The PDK used here is ASAP7 with modified .lib files: the timing, capacitance and power values were changed, while the .lef, .gds and wire RC files are unchanged. All results below are for the modified .lib, and differ from what the original PDK gives.

### config.mk
export PLATFORM = asap7
export DESIGN_NAME = sub256mod
export DESIGN_NICKNAME = d
export VERILOG_FILES = /design/src/rtl/sub256mod.sv
export SDC_FILE = /design/constraint.sdc
export NUM_CORES = 2
export LEC_CHECK = 0
export ABC_AREA = 1
export BUFFER_PORTS_ARGS = -buffer_cell BUFx2_ASAP7_75t_R
export CAP_MARGIN = 10
export CORE_MARGIN = 1.2
export CORE_UTILIZATION = 54
export CORNER = TC
export CTS_CLUSTER_DIAMETER = 20
export CTS_CLUSTER_SIZE = 40
export DETAILED_ROUTE_END_ITERATION = 8
export GPL_ROUTABILITY_DRIVEN = 0
export PLACE_DENSITY = 0.79
export SLEW_MARGIN = 20
export SYNTH_ARGS = -nofsm -noshare
export SYNTH_HDL_FRONTEND = slang
export SYNTH_SLANG_ARGS = --single-unit
export TC_NLDM_LIB_FILES = /design/modified/asap7sc7p5t_AO_RVT_TT_nldm_211120.lib /design/modified/asap7sc7p5t_INVBUF_RVT_TT_nldm_220122.lib /design/modified/asap7sc7p5t_OA_RVT_TT_nldm_211120.lib /design/modified/asap7sc7p5t_SIMPLE_RVT_TT_nldm_211120.lib /design/modified/asap7sc7p5t_SEQ_RVT_TT_nldm_220123.lib
export TNS_END_PERCENT = 5
### constraint.sdc
# times in ps, capacitances in fF
create_clock -name clk -period 1010 [get_ports clk]
set_input_delay 151.5 -clock clk [delete_from_list [all_inputs] [get_ports clk]]
set_output_delay 151.5 -clock clk [all_outputs]
set_load 0.5 [all_outputs]
### src/rtl/sub256mod.sv
// sub256mod: serial 256-bit modular subtraction, dataz = (datax - datay) mod modz.
// The operation runs as four 64-bit borrow limbs (SUB), then four 64-bit
// conditional add-back limbs (CORR) when the subtraction underflowed.
// Optional build macro SUB256MOD_FASTPATH_EN: skip CORR when no underflow.
module sub256mod #(
  parameter logic [255:0] modz = 256'hFFFFFFFF_FFFFFFFF_FFFFFFFF_FFFFFFFE_BAAEDCE6_AF48A03B_BFD25E8C_D0364141
) (
  input  logic         clk,
  input  logic         rstn,
  input  logic [255:0] datax,
  input  logic [255:0] datay,
  input  logic         update,
  output logic [255:0] dataz,
  output logic         done,
  output logic         busy
);

  localparam int DATA_W = 256;
  localparam int LIMB_W = 64;

  typedef enum logic [1:0] {IDLE, SUB, CORR} state_t;

  state_t              state;
  state_t              state_nxt;
  logic [DATA_W-1:0]   x_r;
  logic [DATA_W-1:0]   y_r;
  logic [DATA_W-1:0]   acc_r;
  logic [1:0]          cnt;
  logic                borrow;
  logic                carry;
  logic [7:0]          idx;
  logic                last_limb;
  logic [LIMB_W:0]     sub_w;
  logic [LIMB_W:0]     corr_w;
  logic                ld_op;
  logic                finish;
  logic [DATA_W-1:0]   fin_val;

  // One limb of x - y - bin; bit 64 of the result is the borrow out.
  function automatic logic [LIMB_W:0] limb_sub(input logic [LIMB_W-1:0] a,
                                               input logic [LIMB_W-1:0] b,
                                               input logic              bin);
    limb_sub = {1'b0, a} - {1'b0, b} - {{LIMB_W{1'b0}}, bin};
  endfunction

  // One limb of a + b + cin; bit 64 of the result is the carry out.
  function automatic logic [LIMB_W:0] limb_add(input logic [LIMB_W-1:0] a,
                                               input logic [LIMB_W-1:0] b,
                                               input logic              cin);
    limb_add = {1'b0, a} + {1'b0, b} + {{LIMB_W{1'b0}}, cin};
  endfunction

  assign idx       = {cnt, 6'd0};
  assign last_limb = (cnt == 2'd3);
  // During CORR, borrow still holds the final SUB borrow and selects the add-back.
  assign sub_w     = limb_sub(x_r[idx +: LIMB_W], y_r[idx +: LIMB_W], borrow);
  assign corr_w    = limb_add(acc_r[idx +: LIMB_W], modz[idx +: LIMB_W] & {LIMB_W{borrow}}, carry);

  // State register
  always_ff @(posedge clk or negedge rstn) begin
    if (!rstn) state <= IDLE;
    else       state <= state_nxt;
  end

  // Next-state logic
  always_comb begin
    state_nxt = state;
    case (state)
      IDLE: if (update) state_nxt = SUB;
      SUB: begin
        if (last_limb) begin
`ifdef SUB256MOD_FASTPATH_EN
          if (!sub_w[LIMB_W]) state_nxt = IDLE;
          else                state_nxt = CORR;
`else
          state_nxt = CORR;
`endif
        end
      end
      CORR: if (last_limb) state_nxt = IDLE;
      default: state_nxt = IDLE;
    endcase
  end

  // Control decode: operand load, completion strobe and final result assembly
  always_comb begin
    ld_op   = 1'b0;
    finish  = 1'b0;
    fin_val = {corr_w[LIMB_W-1:0], acc_r[DATA_W-LIMB_W-1:0]};
    case (state)
      IDLE: ld_op = update;
      SUB: begin
`ifdef SUB256MOD_FASTPATH_EN
        if (last_limb && !sub_w[LIMB_W]) begin
          finish  = 1'b1;
          fin_val = {sub_w[LIMB_W-1:0], acc_r[DATA_W-LIMB_W-1:0]};
        end
`endif
      end
      CORR: finish = last_limb;
      default: ;
    endcase
  end

  // Datapath: operand capture, limb-serial subtract / add-back, result register
  always_ff @(posedge clk or negedge rstn) begin
    if (!rstn) begin
      x_r    <= '0;
      y_r    <= '0;
      acc_r  <= '0;
      cnt    <= 2'd0;
      borrow <= 1'b0;
      carry  <= 1'b0;
      dataz  <= '0;
      done   <= 1'b0;
      busy   <= 1'b0;
    end else begin
      done <= finish;
      if (ld_op) begin
        x_r    <= datax;
        y_r    <= datay;
        acc_r  <= '0;
        cnt    <= 2'd0;
        borrow <= 1'b0;
        carry  <= 1'b0;
        busy   <= 1'b1;
      end else if (state == SUB) begin
        acc_r[idx +: LIMB_W] <= sub_w[LIMB_W-1:0];
        borrow               <= sub_w[LIMB_W];
        cnt                  <= cnt + 2'd1;
      end else if (state == CORR) begin
        acc_r[idx +: LIMB_W] <= corr_w[LIMB_W-1:0];
        carry                <= corr_w[LIMB_W];
        cnt                  <= cnt + 2'd1;
      end
      if (finish) begin
        dataz <= fin_val;
        busy  <= 1'b0;
      end
    end
  end

endmodule

### asap7_excerpts/config.mk
# Excerpt of asap7/config.mk
# The design's config.mk overrides what is set with ?=.
export DONT_USE_CELLS          = *x1p*_ASAP7* *xp*_ASAP7*
export DONT_USE_CELLS          += SDF* ICG*
export IO_PLACER_H             ?= M4
export IO_PLACER_V             ?= M5
export PLACE_DENSITY ?= 0.60
export MIN_ROUTING_LAYER       ?= M2
export MIN_CLK_ROUTING_LAYER   ?= M4
export MAX_ROUTING_LAYER       ?= M7
### asap7_excerpts/tech.lef
# Excerpt of asap7/lef/asap7_tech_1x_201209.lef
LAYER M2
  TYPE ROUTING ;
  DIRECTION HORIZONTAL ;
  WIDTH 0.018 ;
  PITCH 0.045 0.036 ;
END M2
LAYER M3
  TYPE ROUTING ;
  DIRECTION VERTICAL ;
  PITCH 0.036 ;
  WIDTH 0.018 ;
END M3
LAYER M4
  TYPE ROUTING ;
  DIRECTION HORIZONTAL ;
  PITCH 0.048 ;
  WIDTH 0.024 ;
END M4
LAYER M5
  TYPE ROUTING ;
  DIRECTION VERTICAL ;
  PITCH 0.048 ;
  WIDTH 0.024 ;
END M5
LAYER M6
  TYPE ROUTING ;
  DIRECTION HORIZONTAL ;
  PITCH 0.064 ;
  WIDTH 0.032 ;
END M6
LAYER M7
  TYPE ROUTING ;
  DIRECTION VERTICAL ;
  PITCH 0.064 ;
  WIDTH 0.032 ;
  TYPE ROUTING ;
  DIRECTION VERTICAL ;
END M7
# Excerpt of asap7/lef/asap7sc7p5t_28_R_1x_220121a.lef
SITE asap7sc7p5t
  CLASS CORE ;
  SIZE 0.054 BY 0.270 ;
END asap7sc7p5t
### asap7_excerpts/setRC.tcl
# Excerpt of asap7/setRC.tcl
# Resistance in kohm and capacitance in fF, per um of wire. Final timing uses extracted values instead.
set_layer_rc -layer M2 -resistance 4.62311E-02 -capacitance 1.84542E-01
set_layer_rc -layer M3 -resistance 3.63251E-02 -capacitance 1.53955E-01
set_layer_rc -layer M4 -resistance 2.03083E-02 -capacitance 1.89434E-01
set_layer_rc -layer M5 -resistance 1.93005E-02 -capacitance 1.71593E-01
set_layer_rc -layer M6 -resistance 1.18619E-02 -capacitance 1.76146E-01
set_layer_rc -layer M7 -resistance 1.25311E-02 -capacitance 1.47030E-01
set_wire_rc -signal -resistance 3.23151E-02 -capacitance 1.73323E-01
set_wire_rc -clock -resistance 5.13971E-02 -capacitance 1.44549E-01
### asap7_excerpts/modified/cells.lib
/* modified .lib (not the original values) */
/* An excerpt, not the whole library; the values are the modified ones that the flow read. It holds,
   for a selection of cell families, the type with the most instances after synthesis. Some cells of
   the worst setup path after layout are included. Delay tables are given for some arcs of that
   path, cut to the rows and columns near its slews and loads. Where several tables fit an arc's
   edges, the slowest sets its delay; tables that set no delay on this path are left out. Further
   tables are examples, with their first few index points only. All files have the units and
   conditions of the first. Everything else is left out. */
/* /design/modified/asap7sc7p5t_AO_RVT_TT_nldm_211120.lib (modified) */
library (asap7sc7p5t_AO_RVT_TT_nldm_211120) {
  delay_model : table_lookup;
  capacitive_load_unit (1,ff);
  leakage_power_unit : "1pW";
  time_unit : "1ps";
  voltage_unit : "1V";
  input_threshold_pct_fall : 50;
  input_threshold_pct_rise : 50;
  nom_voltage : 0.7;
  output_threshold_pct_fall : 50;
  output_threshold_pct_rise : 50;
  slew_lower_threshold_pct_fall : 10;
  slew_lower_threshold_pct_rise : 10;
  slew_upper_threshold_pct_fall : 90;
  slew_upper_threshold_pct_rise : 90;
  lu_table_template (delay_template_7x7_x1) {
    variable_1 : input_net_transition;
    variable_2 : total_output_net_capacitance;
  }
  power_lut_template (power_template_7x7_x1) {
    variable_1 : input_transition_time;
    variable_2 : total_output_net_capacitance;
  }
  cell (AO21x1_ASAP7_75t_R) {
    area : 0.08748;
    leakage_power () {
      value : 150.453;
    }
    pin (Y) {
      direction : output;
      function : "(A1 * A2) + (B)";
      max_capacitance : 46.08;
      internal_power () {
        related_pin : "B";
        when : "(!A1 * !A2)";
        rise_power (power_template_7x7_x1) {
          index_1 ("5, 10");
          index_2 ("0.72, 1.44, 2.88");
          values ( \
            "0.139479, 0.145074, 0.149654", \
            "0.133739, 0.139017, 0.143766" \
          );
        }
      }
    }
    pin (A1) {
      direction : input;
      capacitance : 0.739513;
      rise_capacitance : 0.739513;
      fall_capacitance : 0.728147;
    }
    pin (A2) {
      direction : input;
      capacitance : 0.758127;
      rise_capacitance : 0.758127;
      fall_capacitance : 0.757581;
    }
    pin (B) {
      direction : input;
      capacitance : 0.75908;
      rise_capacitance : 0.750798;
      fall_capacitance : 0.75908;
    }
  }
  cell (AOI21x1_ASAP7_75t_R) {
    area : 0.11664;
    pin (Y) {
      direction : output;
      function : "(!A1 * !B) + (!A2 * !B)";
      max_capacitance : 23.04;
      timing () {
        related_pin : "A2";
        timing_sense : negative_unate;
        timing_type : combinational;
        cell_fall (delay_template_7x7_x1) {
          index_1 ("20, 40");
          index_2 ("1.44, 2.88, 5.76");
          values ( \
            "21.6455, 28.6753, 42.0234", \
            "27.1826, 35.369, 49.7913" \
          );
        }
      }
    }
    pin (A1) {
      direction : input;
      capacitance : 1.47965;
      rise_capacitance : 1.46144;
      fall_capacitance : 1.47965;
    }
    pin (A2) {
      direction : input;
      capacitance : 1.28117;
      rise_capacitance : 1.28117;
      fall_capacitance : 1.28008;
    }
    pin (B) {
      direction : input;
      capacitance : 1.50871;
      rise_capacitance : 1.50871;
      fall_capacitance : 1.50609;
    }
  }
}
/* /design/modified/asap7sc7p5t_INVBUF_RVT_TT_nldm_220122.lib (modified) */
library (asap7sc7p5t_INVBUF_RVT_TT_nldm_211120) {
  lu_table_template (delay_template_7x7_x1) {
    variable_1 : input_net_transition;
    variable_2 : total_output_net_capacitance;
  }
  cell (BUFx2_ASAP7_75t_R) {
    area : 0.0729;
    leakage_power () {
      value : 140.519;
    }
    pin (Y) {
      direction : output;
      function : "A";
      max_capacitance : 92.16;
    }
    pin (A) {
      direction : input;
      capacitance : 0.539622;
      rise_capacitance : 0.539622;
      fall_capacitance : 0.539572;
    }
  }
  cell (BUFx6f_ASAP7_75t_R) {
    area : 0.1458;
    pin (Y) {
      direction : output;
      function : "A";
      max_capacitance : 184.32;
      timing () {
        related_pin : "A";
        timing_sense : positive_unate;
        timing_type : combinational;
        cell_rise (delay_template_7x7_x1) {
          index_1 ("20, 40, 80, 160");
          index_2 ("2.88, 5.76");
          values ( \
            "37.6757, 42.2725", \
            "47.1967, 51.9342", \
            "60.1789, 65.1388", \
            "77.2125, 82.7064" \
          );
        }
      }
    }
    pin (A) {
      direction : input;
      capacitance : 1.2149;
      rise_capacitance : 1.21371;
      fall_capacitance : 1.2149;
    }
  }
  cell (INVx1_ASAP7_75t_R) {
    area : 0.04374;
    leakage_power () {
      value : 104.876;
    }
    pin (Y) {
      direction : output;
      function : "!A";
      max_capacitance : 46.08;
    }
    pin (A) {
      direction : input;
      capacitance : 0.570334;
      rise_capacitance : 0.570334;
      fall_capacitance : 0.570075;
    }
  }
  cell (INVx2_ASAP7_75t_R) {
    area : 0.05832;
    pin (Y) {
      direction : output;
      function : "!A";
      max_capacitance : 92.16;
      timing () {
        related_pin : "A";
        timing_sense : negative_unate;
        timing_type : combinational;
        cell_fall (delay_template_7x7_x1) {
          index_1 ("80, 160");
          index_2 ("1.44, 2.88");
          values ( \
            "25.8099, 35.9626", \
            "33.2729, 47.3156" \
          );
        }
      }
    }
    pin (A) {
      direction : input;
      capacitance : 1.09739;
      rise_capacitance : 1.09739;
      fall_capacitance : 1.09628;
    }
  }
}
/* /design/modified/asap7sc7p5t_OA_RVT_TT_nldm_211120.lib (modified) */
library (asap7sc7p5t_OA_RVT_TT_nldm_211120) {
  lu_table_template (delay_template_7x7_x1) {
    variable_1 : input_net_transition;
    variable_2 : total_output_net_capacitance;
  }
  cell (OA211x2_ASAP7_75t_R) {
    area : 0.11664;
    pin (Y) {
      direction : output;
      function : "(A1 * B * C) + (A2 * B * C)";
      max_capacitance : 92.16;
      timing () {
        related_pin : "B";
        timing_sense : positive_unate;
        timing_type : combinational;
        when : "(A1 * A2 * C)";
        cell_fall (delay_template_7x7_x1) {
          index_1 ("10, 20");
          index_2 ("1.44, 2.88");
          values ( \
            "44.5708, 49.4625", \
            "48.5643, 53.4324" \
          );
        }
      }
    }
    pin (A1) {
      direction : input;
      capacitance : 0.575949;
      rise_capacitance : 0.570085;
      fall_capacitance : 0.575949;
    }
    pin (A2) {
      direction : input;
      capacitance : 0.609951;
      rise_capacitance : 0.609648;
      fall_capacitance : 0.609951;
    }
    pin (B) {
      direction : input;
      capacitance : 0.464698;
      rise_capacitance : 0.464698;
      fall_capacitance : 0.457308;
    }
    pin (C) {
      direction : input;
      capacitance : 0.477256;
      rise_capacitance : 0.477256;
      fall_capacitance : 0.46711;
    }
  }
  cell (OAI21x1_ASAP7_75t_R) {
    area : 0.11664;
    leakage_power () {
      value : 137.283;
    }
    pin (Y) {
      direction : output;
      function : "(!A1 * !A2) + (!B)";
      max_capacitance : 46.08;
    }
    pin (A1) {
      direction : input;
      capacitance : 1.31263;
      rise_capacitance : 1.31263;
      fall_capacitance : 1.29452;
    }
    pin (A2) {
      direction : input;
      capacitance : 1.12395;
      rise_capacitance : 1.12395;
      fall_capacitance : 1.12386;
    }
    pin (B) {
      direction : input;
      capacitance : 1.47581;
      rise_capacitance : 1.47329;
      fall_capacitance : 1.47581;
    }
  }
}
/* /design/modified/asap7sc7p5t_SIMPLE_RVT_TT_nldm_211120.lib (modified) */
library (asap7sc7p5t_SIMPLE_RVT_TT_nldm_211120) {
  lu_table_template (delay_template_7x7_x1) {
    variable_1 : input_net_transition;
    variable_2 : total_output_net_capacitance;
  }
  power_lut_template (power_template_7x7_x1) {
    variable_1 : input_transition_time;
    variable_2 : total_output_net_capacitance;
  }
  cell (AND2x2_ASAP7_75t_R) {
    area : 0.08748;
    leakage_power () {
      value : 260.628;
    }
    pin (Y) {
      direction : output;
      function : "(A * B)";
      max_capacitance : 92.16;
      timing () {
        related_pin : "A";
        timing_sense : positive_unate;
        timing_type : combinational;
        cell_rise (delay_template_7x7_x1) {
          index_1 ("5, 10, 20");
          index_2 ("1.44, 2.88");
          values ( \
            "36.4962, 43.226", \
            "38.7711, 45.4807", \
            "43.107, 49.805" \
          );
        }
      }
    }
    pin (A) {
      direction : input;
      capacitance : 0.449493;
      rise_capacitance : 0.449493;
      fall_capacitance : 0.437196;
    }
    pin (B) {
      direction : input;
      capacitance : 0.489479;
      rise_capacitance : 0.489203;
      fall_capacitance : 0.489479;
    }
  }
  cell (FAx1_ASAP7_75t_R) {
    area : 0.20412;
    pin (CON) {
      direction : output;
      function : "(!A * !B) + (!A * !CI) + (!B * !CI)";
      max_capacitance : 46.08;
      timing () {
        related_pin : "B";
        timing_sense : negative_unate;
        timing_type : combinational;
        when : "(!A * CI)";
        cell_rise (delay_template_7x7_x1) {
          index_1 ("20, 40");
          index_2 ("1.44, 2.88, 5.76");
          values ( \
            "33.8534, 46.3093, 70.9335", \
            "40.7539, 53.2115, 77.8936" \
          );
        }
      }
    }
    pin (SN) {
      direction : output;
      function : "(A * B * !CI) + (A * !B * CI) + (!A * B * CI) + (!A * !B * !CI)";
      max_capacitance : 46.08;
    }
    pin (A) {
      direction : input;
      capacitance : 2.11927;
      rise_capacitance : 2.11502;
      fall_capacitance : 2.11927;
    }
    pin (B) {
      direction : input;
      capacitance : 2.31618;
      rise_capacitance : 2.3152;
      fall_capacitance : 2.31618;
    }
    pin (CI) {
      direction : input;
      capacitance : 1.73357;
      rise_capacitance : 1.73107;
      fall_capacitance : 1.73357;
    }
  }
  cell (MAJx2_ASAP7_75t_R) {
    area : 0.13122;
    leakage_power () {
      value : 383.45;
    }
    pin (Y) {
      direction : output;
      function : "(A * B) + (A * C) + (B * C)";
      max_capacitance : 92.16;
    }
    pin (A) {
      direction : input;
      capacitance : 0.693237;
      rise_capacitance : 0.692815;
      fall_capacitance : 0.693237;
    }
    pin (B) {
      direction : input;
      capacitance : 1.30814;
      rise_capacitance : 1.29777;
      fall_capacitance : 1.30814;
    }
    pin (C) {
      direction : input;
      capacitance : 1.11245;
      rise_capacitance : 1.11245;
      fall_capacitance : 1.11149;
    }
  }
  cell (NAND2x1_ASAP7_75t_R) {
    area : 0.08748;
    leakage_power () {
      value : 125.905;
    }
    pin (Y) {
      direction : output;
      function : "(!A) + (!B)";
      max_capacitance : 46.08;
      timing () {
        related_pin : "A";
        timing_sense : negative_unate;
        timing_type : combinational;
        cell_rise (delay_template_7x7_x1) {
          index_1 ("10, 20, 40");
          index_2 ("1.44, 2.88");
          values ( \
            "16.6694, 23.0078", \
            "20.63, 27.0469", \
            "27.8523, 35.3597" \
          );
        }
      }
    }
    pin (A) {
      direction : input;
      capacitance : 1.14861;
      rise_capacitance : 1.14861;
      fall_capacitance : 1.10661;
    }
    pin (B) {
      direction : input;
      capacitance : 1.14878;
      rise_capacitance : 1.14706;
      fall_capacitance : 1.14878;
    }
  }
  cell (NOR2x1_ASAP7_75t_R) {
    area : 0.08748;
    leakage_power () {
      value : 94.3722;
    }
    pin (Y) {
      direction : output;
      function : "(!A * !B)";
      max_capacitance : 46.08;
      timing () {
        related_pin : "B";
        timing_sense : negative_unate;
        timing_type : combinational;
        cell_fall (delay_template_7x7_x1) {
          index_1 ("10, 20, 40");
          index_2 ("0.72, 1.44, 2.88");
          values ( \
            "9.24211, 11.7725, 16.7737", \
            "11.9157, 15.1308, 20.2643", \
            "15.5839, 19.9659, 26.7284" \
          );
        }
      }
      internal_power () {
        related_pin : "B";
        rise_power (power_template_7x7_x1) {
          index_1 ("5, 10");
          index_2 ("0.72, 1.44, 2.88");
          values ( \
            "0.218958, 0.223249, 0.226332", \
            "0.212016, 0.218619, 0.220451" \
          );
        }
      }
    }
    pin (A) {
      direction : input;
      capacitance : 1.3218;
      rise_capacitance : 1.27214;
      fall_capacitance : 1.3218;
    }
    pin (B) {
      direction : input;
      capacitance : 1.34268;
      rise_capacitance : 1.34268;
      fall_capacitance : 1.33942;
    }
  }
  cell (OR3x1_ASAP7_75t_R) {
    area : 0.08748;
    leakage_power () {
      value : 143.24;
    }
    pin (Y) {
      direction : output;
      function : "(A) + (B) + (C)";
      max_capacitance : 46.08;
      timing () {
        related_pin : "A";
        timing_sense : positive_unate;
        timing_type : combinational;
        cell_rise (delay_template_7x7_x1) {
          index_1 ("5, 10, 20");
          index_2 ("0.72, 1.44, 2.88");
          values ( \
            "19.5579, 24.0565, 32.6056", \
            "22.0212, 26.5113, 35.0739", \
            "26.2474, 30.7484, 39.3204" \
          );
        }
      }
    }
    pin (A) {
      direction : input;
      capacitance : 0.721641;
      rise_capacitance : 0.721641;
      fall_capacitance : 0.719083;
    }
    pin (B) {
      direction : input;
      capacitance : 0.674736;
      rise_capacitance : 0.660926;
      fall_capacitance : 0.674736;
    }
    pin (C) {
      direction : input;
      capacitance : 0.675085;
      rise_capacitance : 0.659987;
      fall_capacitance : 0.675085;
    }
  }
  cell (TIEHIx1_ASAP7_75t_R) {
    area : 0.04374;
    leakage_power () {
      value : 0.850528;
    }
    pin (H) {
      direction : output;
      function : "1";
    }
  }
  cell (XNOR2x2_ASAP7_75t_R) {
    area : 0.16038;
    pin (Y) {
      direction : output;
      function : "(A * B) + (!A * !B)";
      max_capacitance : 92.16;
      timing () {
        related_pin : "B";
        timing_sense : negative_unate;
        timing_type : combinational;
        when : "!A";
        cell_fall (delay_template_7x7_x1) {
          index_1 ("10, 20");
          index_2 ("1.44, 2.88");
          values ( \
            "41.6673, 45.9033", \
            "44.7387, 49.0031" \
          );
        }
      }
    }
    pin (A) {
      direction : input;
      capacitance : 0.894843;
      rise_capacitance : 0.890922;
      fall_capacitance : 0.894843;
    }
    pin (B) {
      direction : input;
      capacitance : 0.86512;
      rise_capacitance : 0.86512;
      fall_capacitance : 0.768908;
    }
  }
  cell (XOR2x2_ASAP7_75t_R) {
    area : 0.16038;
    leakage_power () {
      value : 368.514;
    }
    pin (Y) {
      direction : output;
      function : "(A * !B) + (!A * B)";
      max_capacitance : 92.16;
    }
    pin (A) {
      direction : input;
      capacitance : 0.84717;
      rise_capacitance : 0.772015;
      fall_capacitance : 0.84717;
    }
    pin (B) {
      direction : input;
      capacitance : 0.894269;
      rise_capacitance : 0.894269;
      fall_capacitance : 0.88719;
    }
  }
}
/* /design/modified/asap7sc7p5t_SEQ_RVT_TT_nldm_220123.lib (modified) */
library (asap7sc7p5t_SEQ_RVT_TT_nldm_220123) {
  lu_table_template (delay_template_7x7) {
    variable_1 : input_net_transition;
    variable_2 : total_output_net_capacitance;
  }
  power_lut_template (passive_power_template_7x1) {
    variable_1 : input_transition_time;
  }
  cell (DFFASRHQNx1_ASAP7_75t_R) {
    area : 0.37908;
    leakage_power () {
      value : 438.604;
    }
    pin (QN) {
      direction : output;
      function : "IQN";
      max_capacitance : 46.08;
      timing () {
        related_pin : "CLK";
        timing_sense : non_unate;
        timing_type : rising_edge;
        cell_fall (delay_template_7x7) {
          index_1 ("40, 80");
          index_2 ("0.72, 1.44, 2.88");
          values ( \
            "119.152, 130.187, 147.371", \
            "134.648, 145.719, 162.908" \
          );
        }
      }
    }
    pin (CLK) {
      direction : input;
      capacitance : 0.592511;
      rise_capacitance : 0.592511;
      fall_capacitance : 0.590203;
      internal_power () {
        when : "(!D * !RESETN * !SETN * !QN)";
        rise_power (passive_power_template_7x1) {
          index_1 ("5, 10");
          values ( \
            "0.275024, 0.272031" \
          );
        }
      }
    }
    pin (D) {
      direction : input;
      capacitance : 0.718949;
      rise_capacitance : 0.718949;
      fall_capacitance : 0.715206;
    }
    pin (RESETN) {
      direction : input;
      capacitance : 0.946931;
      rise_capacitance : 0.946931;
      fall_capacitance : 0.943775;
    }
    pin (SETN) {
      direction : input;
      capacitance : 1.3817;
      rise_capacitance : 1.37887;
      fall_capacitance : 1.3817;
    }
    ff (IQN,IQNN) {
      clear : "!SETN";
      clocked_on : "CLK";
      next_state : "!D";
      preset : "!RESETN";
    }
  }
}
Results with the modified .lib:
# [Use of the excerpt's cells after synthesis]
[synth_cell_usage] cell="NOR2x1" n=1486 area_um2=129.995
[synth_cell_usage] cell="DFFASRHQNx1" n=1032 area_um2=391.211
[synth_cell_usage] cell="AO21x1" n=847 area_um2=74.096
[synth_cell_usage] cell="NAND2x1" n=830 area_um2=72.608
[synth_cell_usage] cell="INVx1" n=779 area_um2=34.073
[synth_cell_usage] cell="OAI21x1" n=487 area_um2=56.804
[synth_cell_usage] cell="BUFx2" n=263 area_um2=19.173
[synth_cell_usage] cell="XOR2x2" n=228 area_um2=36.567
[synth_cell_usage] cell="AOI21x1" n=69 area_um2=8.048
[synth_cell_usage] cell="XNOR2x2" n=67 area_um2=10.745
[synth_cell_usage] cell="AND2x2" n=64 area_um2=5.599
[synth_cell_usage] cell="OR3x1" n=45 area_um2=3.937
[synth_cell_usage] cell="INVx2" n=38 area_um2=2.216
[synth_cell_usage] cell="BUFx6f" n=28 area_um2=4.082
[synth_cell_usage] cell="MAJx2" n=24 area_um2=3.149
[synth_cell_usage] cell="OA211x2" n=8 area_um2=0.933
[synth_cell_usage] cell="FAx1" n=4 area_um2=0.816
[synth_cell_usage] cell="TIEHIx1" n=1 area_um2=0.044
[synth_cell_usage] cell="other types (27)" n=756 area_um2=97.117
[synth_cell_usage] cell="all cells" n=7056 area_um2=951.214

# [Cell delays on the worst setup path of the routed design]
# With extracted wires. A load is pins plus wire; the timer also models wire resistance, so a delay can differ from the table's value at that load.
[layout_path_start] kind="register to register" launch_clk_at_ps=234.7
[layout_arcs] cell="DFFASRHQNx1" pins="CLK to QN" edge_in_out="rise to fall" input_wire_delay_ps=0.0 input_transition_ps=60.1 load_fF=2.14 arc_delay_ps=146.3 t_out_ps=381.0
[layout_arcs] cell="BUFx6f" pins="A to Y" edge_in_out="fall to fall" input_wire_delay_ps=0.2 input_transition_ps=63.2 load_fF=17.37 arc_delay_ps=79.7 t_out_ps=460.8
[layout_arcs] cell="BUFx6f" pins="A to Y" edge_in_out="fall to fall" input_wire_delay_ps=0.9 input_transition_ps=51.4 load_fF=2.79 arc_delay_ps=56.4 t_out_ps=518.1
[layout_arcs] cell="NOR2x2" pins="A to Y" edge_in_out="fall to rise" input_wire_delay_ps=0.3 input_transition_ps=18.1 load_fF=12.36 arc_delay_ps=33.9 t_out_ps=552.3
[layout_arcs] cell="BUFx6f" pins="A to Y" edge_in_out="rise to rise" input_wire_delay_ps=2.4 input_transition_ps=63.8 load_fF=3.62 arc_delay_ps=55.9 t_out_ps=610.6
[layout_arcs] cell="NAND2x1" pins="B to Y" edge_in_out="rise to fall" input_wire_delay_ps=1.1 input_transition_ps=22.5 load_fF=0.82 arc_delay_ps=12.1 t_out_ps=623.7
[layout_arcs] cell="OA21x2" pins="B to Y" edge_in_out="fall to fall" input_wire_delay_ps=0.1 input_transition_ps=13.8 load_fF=0.58 arc_delay_ps=22.1 t_out_ps=645.9
[layout_arcs] cell="OA211x2" pins="B to Y" edge_in_out="fall to fall" input_wire_delay_ps=0.0 input_transition_ps=11.7 load_fF=2.47 arc_delay_ps=48.6 t_out_ps=694.6
[layout_arcs] cell="FAx1" pins="B to CON" edge_in_out="fall to rise" input_wire_delay_ps=0.2 input_transition_ps=23.2 load_fF=2.85 arc_delay_ps=47.0 t_out_ps=741.8
[layout_arcs] cell="INVx2" pins="A to Y" edge_in_out="rise to fall" input_wire_delay_ps=0.6 input_transition_ps=83.2 load_fF=2.84 arc_delay_ps=36.1 t_out_ps=778.5
[layout_arcs] cell="FAx1" pins="A to CON" edge_in_out="fall to rise" input_wire_delay_ps=0.2 input_transition_ps=42.2 load_fF=2.01 arc_delay_ps=43.7 t_out_ps=822.3
[layout_arcs] cell="BUFx3" pins="A to Y" edge_in_out="rise to rise" input_wire_delay_ps=0.1 input_transition_ps=65.6 load_fF=2.30 arc_delay_ps=60.3 t_out_ps=882.7
[layout_arcs] cell="AOI21x1" pins="A2 to Y" edge_in_out="rise to fall" input_wire_delay_ps=0.5 input_transition_ps=24.9 load_fF=3.18 arc_delay_ps=31.5 t_out_ps=914.7
[layout_arcs] cell="NOR2x1" pins="B to Y" edge_in_out="fall to rise" input_wire_delay_ps=0.7 input_transition_ps=49.3 load_fF=1.45 arc_delay_ps=22.3 t_out_ps=937.7
[layout_arcs] cell="NOR2x1" pins="B to Y" edge_in_out="rise to fall" input_wire_delay_ps=0.1 input_transition_ps=27.2 load_fF=2.19 arc_delay_ps=19.8 t_out_ps=957.5
[layout_arcs] cell="OAI21x1" pins="A2 to Y" edge_in_out="fall to rise" input_wire_delay_ps=0.2 input_transition_ps=23.5 load_fF=2.90 arc_delay_ps=28.7 t_out_ps=986.4
[layout_arcs] cell="NAND2x1" pins="A to Y" edge_in_out="rise to fall" input_wire_delay_ps=0.6 input_transition_ps=42.1 load_fF=3.68 arc_delay_ps=26.3 t_out_ps=1013.2
[layout_arcs] cell="NAND2x1" pins="A to Y" edge_in_out="fall to rise" input_wire_delay_ps=1.1 input_transition_ps=34.3 load_fF=2.46 arc_delay_ps=30.8 t_out_ps=1045.2
[layout_arcs] cell="BUFx6f" pins="A to Y" edge_in_out="rise to rise" input_wire_delay_ps=0.2 input_transition_ps=36.3 load_fF=2.54 arc_delay_ps=44.8 t_out_ps=1090.2
[layout_arcs] cell="XNOR2x2" pins="B to Y" edge_in_out="rise to fall" input_wire_delay_ps=0.2 input_transition_ps=17.1 load_fF=2.24 arc_delay_ps=46.1 t_out_ps=1136.4
[layout_arcs] cell="NAND2x1" pins="B to Y" edge_in_out="fall to rise" input_wire_delay_ps=0.3 input_transition_ps=17.6 load_fF=1.65 arc_delay_ps=18.4 t_out_ps=1155.1
[layout_arcs] cell="OAI21x1" pins="B to Y" edge_in_out="rise to fall" input_wire_delay_ps=0.1 input_transition_ps=36.9 load_fF=8.23 arc_delay_ps=46.6 t_out_ps=1201.9
[layout_arcs] cell="OAI22x1" pins="A1 to Y" edge_in_out="fall to rise" input_wire_delay_ps=4.7 input_transition_ps=81.9 load_fF=0.98 arc_delay_ps=28.9 t_out_ps=1235.5
[layout_path_end] t_arrival_ps=1235.6 t_required_ps=1208.7 slack_ps=-26.8

Results with the modified .lib:
==> flow_metrics.py <==
metrics = {
    "run_status": {
        "outcome": "complete, but fails checks",
        "violations": "hold timing, setup timing",
    },
    "die": {
        "start_util": 0.546,
        "die_w_microns": 44.4,
        "io_pins": 773,
        "core.rowCount": 154,
        "die_height_microns": 44.4,
        "die_area_sq_um": 1970,
        "core_area_sq_um": 1740,
    },
    "routing": {
        "ant_nets": 0,
        "drc": 0,
        "drt_pass1_iterations": 5,
        "wl_per_cell_microns": 3.03,
        "first_iter_violations": 2377,
        "vias": 83000,
        "viasPerCell": 7.64,
        "drt_wl_total_microns": 32900,
    },
    "worst_setup_path": {
        "slowest_delay_ps": 146,
        "startpoint_type": "flip-flop",
        "critPathSlowestCell": "DFFASRHQNx1",
        "worstPathMaxFanout": 7,
        "critical_path_buf_inv_count": 6,
        "crit_arrival_ps": 1236,
        "endpoint_kind": "flip-flop",
        "crit_type": "reg -> reg",
        "crit_required_ps": 1209,
        "critPathTopFamily": "buffers and inverters",
        "path_cells": "BUFx6f -> BUFx6f -> NOR2x2 -> BUFx6f -> NAND2x1 -> OA21x2 -> OA211x2 -> FAx1 -> INVx2 -> FAx1 -> BUFx3 -> AOI21x1 -> NOR2x1 -> NOR2x1 -> OAI21x1 -> NAND2x1 -> NAND2x1 -> BUFx6f -> XNOR2x2 -> NAND2x1 -> OAI21x1 -> OAI22x1",
    },
    "logic_synthesis": {
        "avgSynthCellArea_sq_um": 0.135,
        "ys.flop_type": "DFFASRHQNx1",
        "synth.cell_area_sq_um": 951,
        "synthCells": 7056,
        "yosysWarnings": 1,
        "ys_ff_latch": 1032,
        "ys_seq_area_frac": 0.411,
        "asyncSetResetFlopFracSynth": 1.00,
        "synth.distinct_cells": 45,
    },
    "clock_network": {
        "clk_transition_reported_paths_ps": 87,
        "tritoncts": "done",
        "cts_buffers": 29,
        "cts_max_level": 1,
        "insertion_delay_ps": 256,
        "clockRootBuffer": "BUFx8",
        "cts_sinks": 1032,
        "clock_path_buffers": 3,
    },
    "finish": {
        "regArea_sq_um": 391,
        "fillers": 7870,
        "drive_above_1_share": 0.346,
        "finalNonFillerCells": 10900,
        "fin_util": 0.697,
        "multiInputGateArea_sq_um": 495,
        "antenna_cells": 0,
        "fin_nets": 11000,
        "syn_to_final_growth_pct": 27.6,
    },
    "timing": {
        "setup_violations": 75,
        "fin_skew_ps": 43.2,
        "final.setup.tns_ps": -891,
        "rsz0062_at_grt": "true",
        "hold_ws_ps": -7.32,
        "fmax_ghz": 0.964,
        "tightest_slew_ps": 264,
        "finalWorstSetupSlack_ps": -26.8,
        "fin_crit_ps": 1037,
        "final_hold_viol_count": 3,
        "slew_viol_final": 0,
        "worst_slew_margin_rel": 0.174,
        "post-route-period-util": 1.03,
    },
    "placement": {
        "dpl.hpwl_microns": 21800,
        "io_buffer_count": 772,
        "dp.cells": 9276,
    },
    "grt": {
        "grt_max_degree": 147,
        "overflow": 0,
        "grt_first_pass_wirelength_microns": 44800,
        "grt_usage": 0.185,
        "grt_pass1_vias": 73300,
    },
    "job": {
        "drv_cap": 0,
    },
    "worst_hold_path": {
        "hold_path.class": "in -> reg",
    },
}
==> metrics by stage <==
| stage | worst slack (ps) | instance area, sq um |
|---|---|---|
| finish | -26.8 | 1210 |
| global route | -40.9 | 1210 |
| CTS | 0.625 | 1200 |
| detailed placement | 0.518 | 1080 |
| global placement | -9.33 | 1080 |
| floorplan | -30.4 | 997 |
==> Yosys cell counts (all sizes together), types with 2 or more instances <==
cell type / n / share of area
NOR2: 1497 / 0.14
DFFASRHQN: 1032 / 0.41
AO21: 848 / 0.078
NAND2: 846 / 0.079
INV: 821 / 0.039
OAI21: 487 / 0.060
BUF: 355 / 0.032
XOR2: 229 / 0.039
OA21: 206 / 0.022
OAI22: 167 / 0.026
OA22: 109 / 0.017
AOI21: 69 / 0.0085
AND2: 67 / 0.0063
XNOR2: 67 / 0.011
NAND3: 58 / 0.0098
OR3: 46 / 0.0042
AO22: 27 / 0.0037
AO32: 27 / 0.0033
NOR3: 26 / 0.0044
MAJ: 24 / 0.0033
OR2: 23 / 0.0021
OA211: 8 / 0.00098
AND3: 7 / 0.00064
FA: 4 / 0.00086
AND4: 2 / 0.00021
==> registers in the layout, summed over array words and instances (netlist names) <==
name	flops
cnt	2
busy	1
done	1
carry	1
borrow	1
dataz	256
acc_r	256
y_r	256
x_r	256
state	2
==> layer usage <==
metal,vias up,global-route usage,wire (microns)
M1,28300,-,-
M2,44000,0.385,8550
M3,9320,0.400,16700
M4,1305,0.0662,5800
M5,27,0.0529,1820
M6,0,0,28
M7,-,0,0
==> worst paths after layout <==
path	slack (ps)	endpoint	cells after the start	from
max	-27	acc_r[158]	22	cnt[0]
min	-7	y_r[63]	4	datay[63]
max reg2reg	-27	acc_r[158]	22	cnt[0]
min reg2reg	106	acc_r[34]	1	acc_r[34]
max in group asynchronous	592	acc_r[223]	6	rstn
min in group asynchronous	9	y_r[69]	3	rstn
==> cell usage in the layout (no fill, tap or decap), types with 8 or more instances in the layout <==
| master | count |
|---|---|
| NAND2x1 | 811 |
| TIEHIx1 | 1032 |
| BUFx16f | 36 |
| NOR2x2 | 20 |
| XOR2x2 | 228 |
| BUFx24 | 20 |
| BUFx12f | 25 |
| MAJx2 | 24 |
| BUFx3 | 275 |
| INVx4 | 8 |
| OR2x2 | 22 |
| OA22x2 | 109 |
| AO32x1 | 27 |
| INVx1 | 739 |
| INVx2 | 63 |
| NOR3x1 | 26 |
| NAND2x2 | 36 |
| OAI21x1 | 487 |
| BUFx6f | 92 |
| DFFASRHQNx1 | 1032 |
| INVx3 | 8 |
| AND2x2 | 63 |
| OA211x2 | 8 |
| AO22x1 | 26 |
| NOR2x1 | 1477 |
| NAND3x1 | 58 |
| AO21x1 | 846 |
| XNOR2x2 | 67 |
| OR3x1 | 45 |
| OAI22x1 | 167 |
| BUFx2 | 2281 |
| AOI21x1 | 69 |
| OA21x2 | 206 |
==> tightest hold or removal path, stage by stage <==
cell    delay (ps)
BUFx2           29
BUFx2           41
BUFx2           45
AO21x1          40
==> final cells by class <==
type | instances | share of cell area
multi-input cells | 4848 | 0.408
flip-flops and latches | 1032 | 0.322
repair buffers | 2717 | 0.185
tie cells | 1032 | 0.0372
inverters | 821 | 0.0311
well taps | 386 | 0.00927
clock buffers | 29 | 0.00730
clock inverters | 1 | 0.000264
==> logic make-up (layout without fill, tap and decap cells) <==
group / after synthesis / count (layout) / share of synthesized area
flip-flops: 1032 / 1032 / 0.411
adder cells (fa/ha/maj): 28 / 28 / 0.00417
other: 1 / 1032 / 0.0000460
XOR/XNOR: 296 / 296 / 0.0499
AND/OR/NAND/NOR: 2572 / 2573 / 0.245
buffers and inverters: 1176 / 3568 / 0.0706
AO/OA/AOI/OAI: 1951 / 1951 / 0.219
==> timing repair <==
item	in CTS	in global routing
setup endpoints to repair	40	187
endpoints found under the hold margin	628	53
resized for setup	3	125
hold buffers	1457	53
setup buffers	1	27
cloned	0	11
pin swaps	0	80
Power is left out: the tool's default activity adds up to more than one toggle a clock period on the data nets, which glitch-free logic cannot reach.
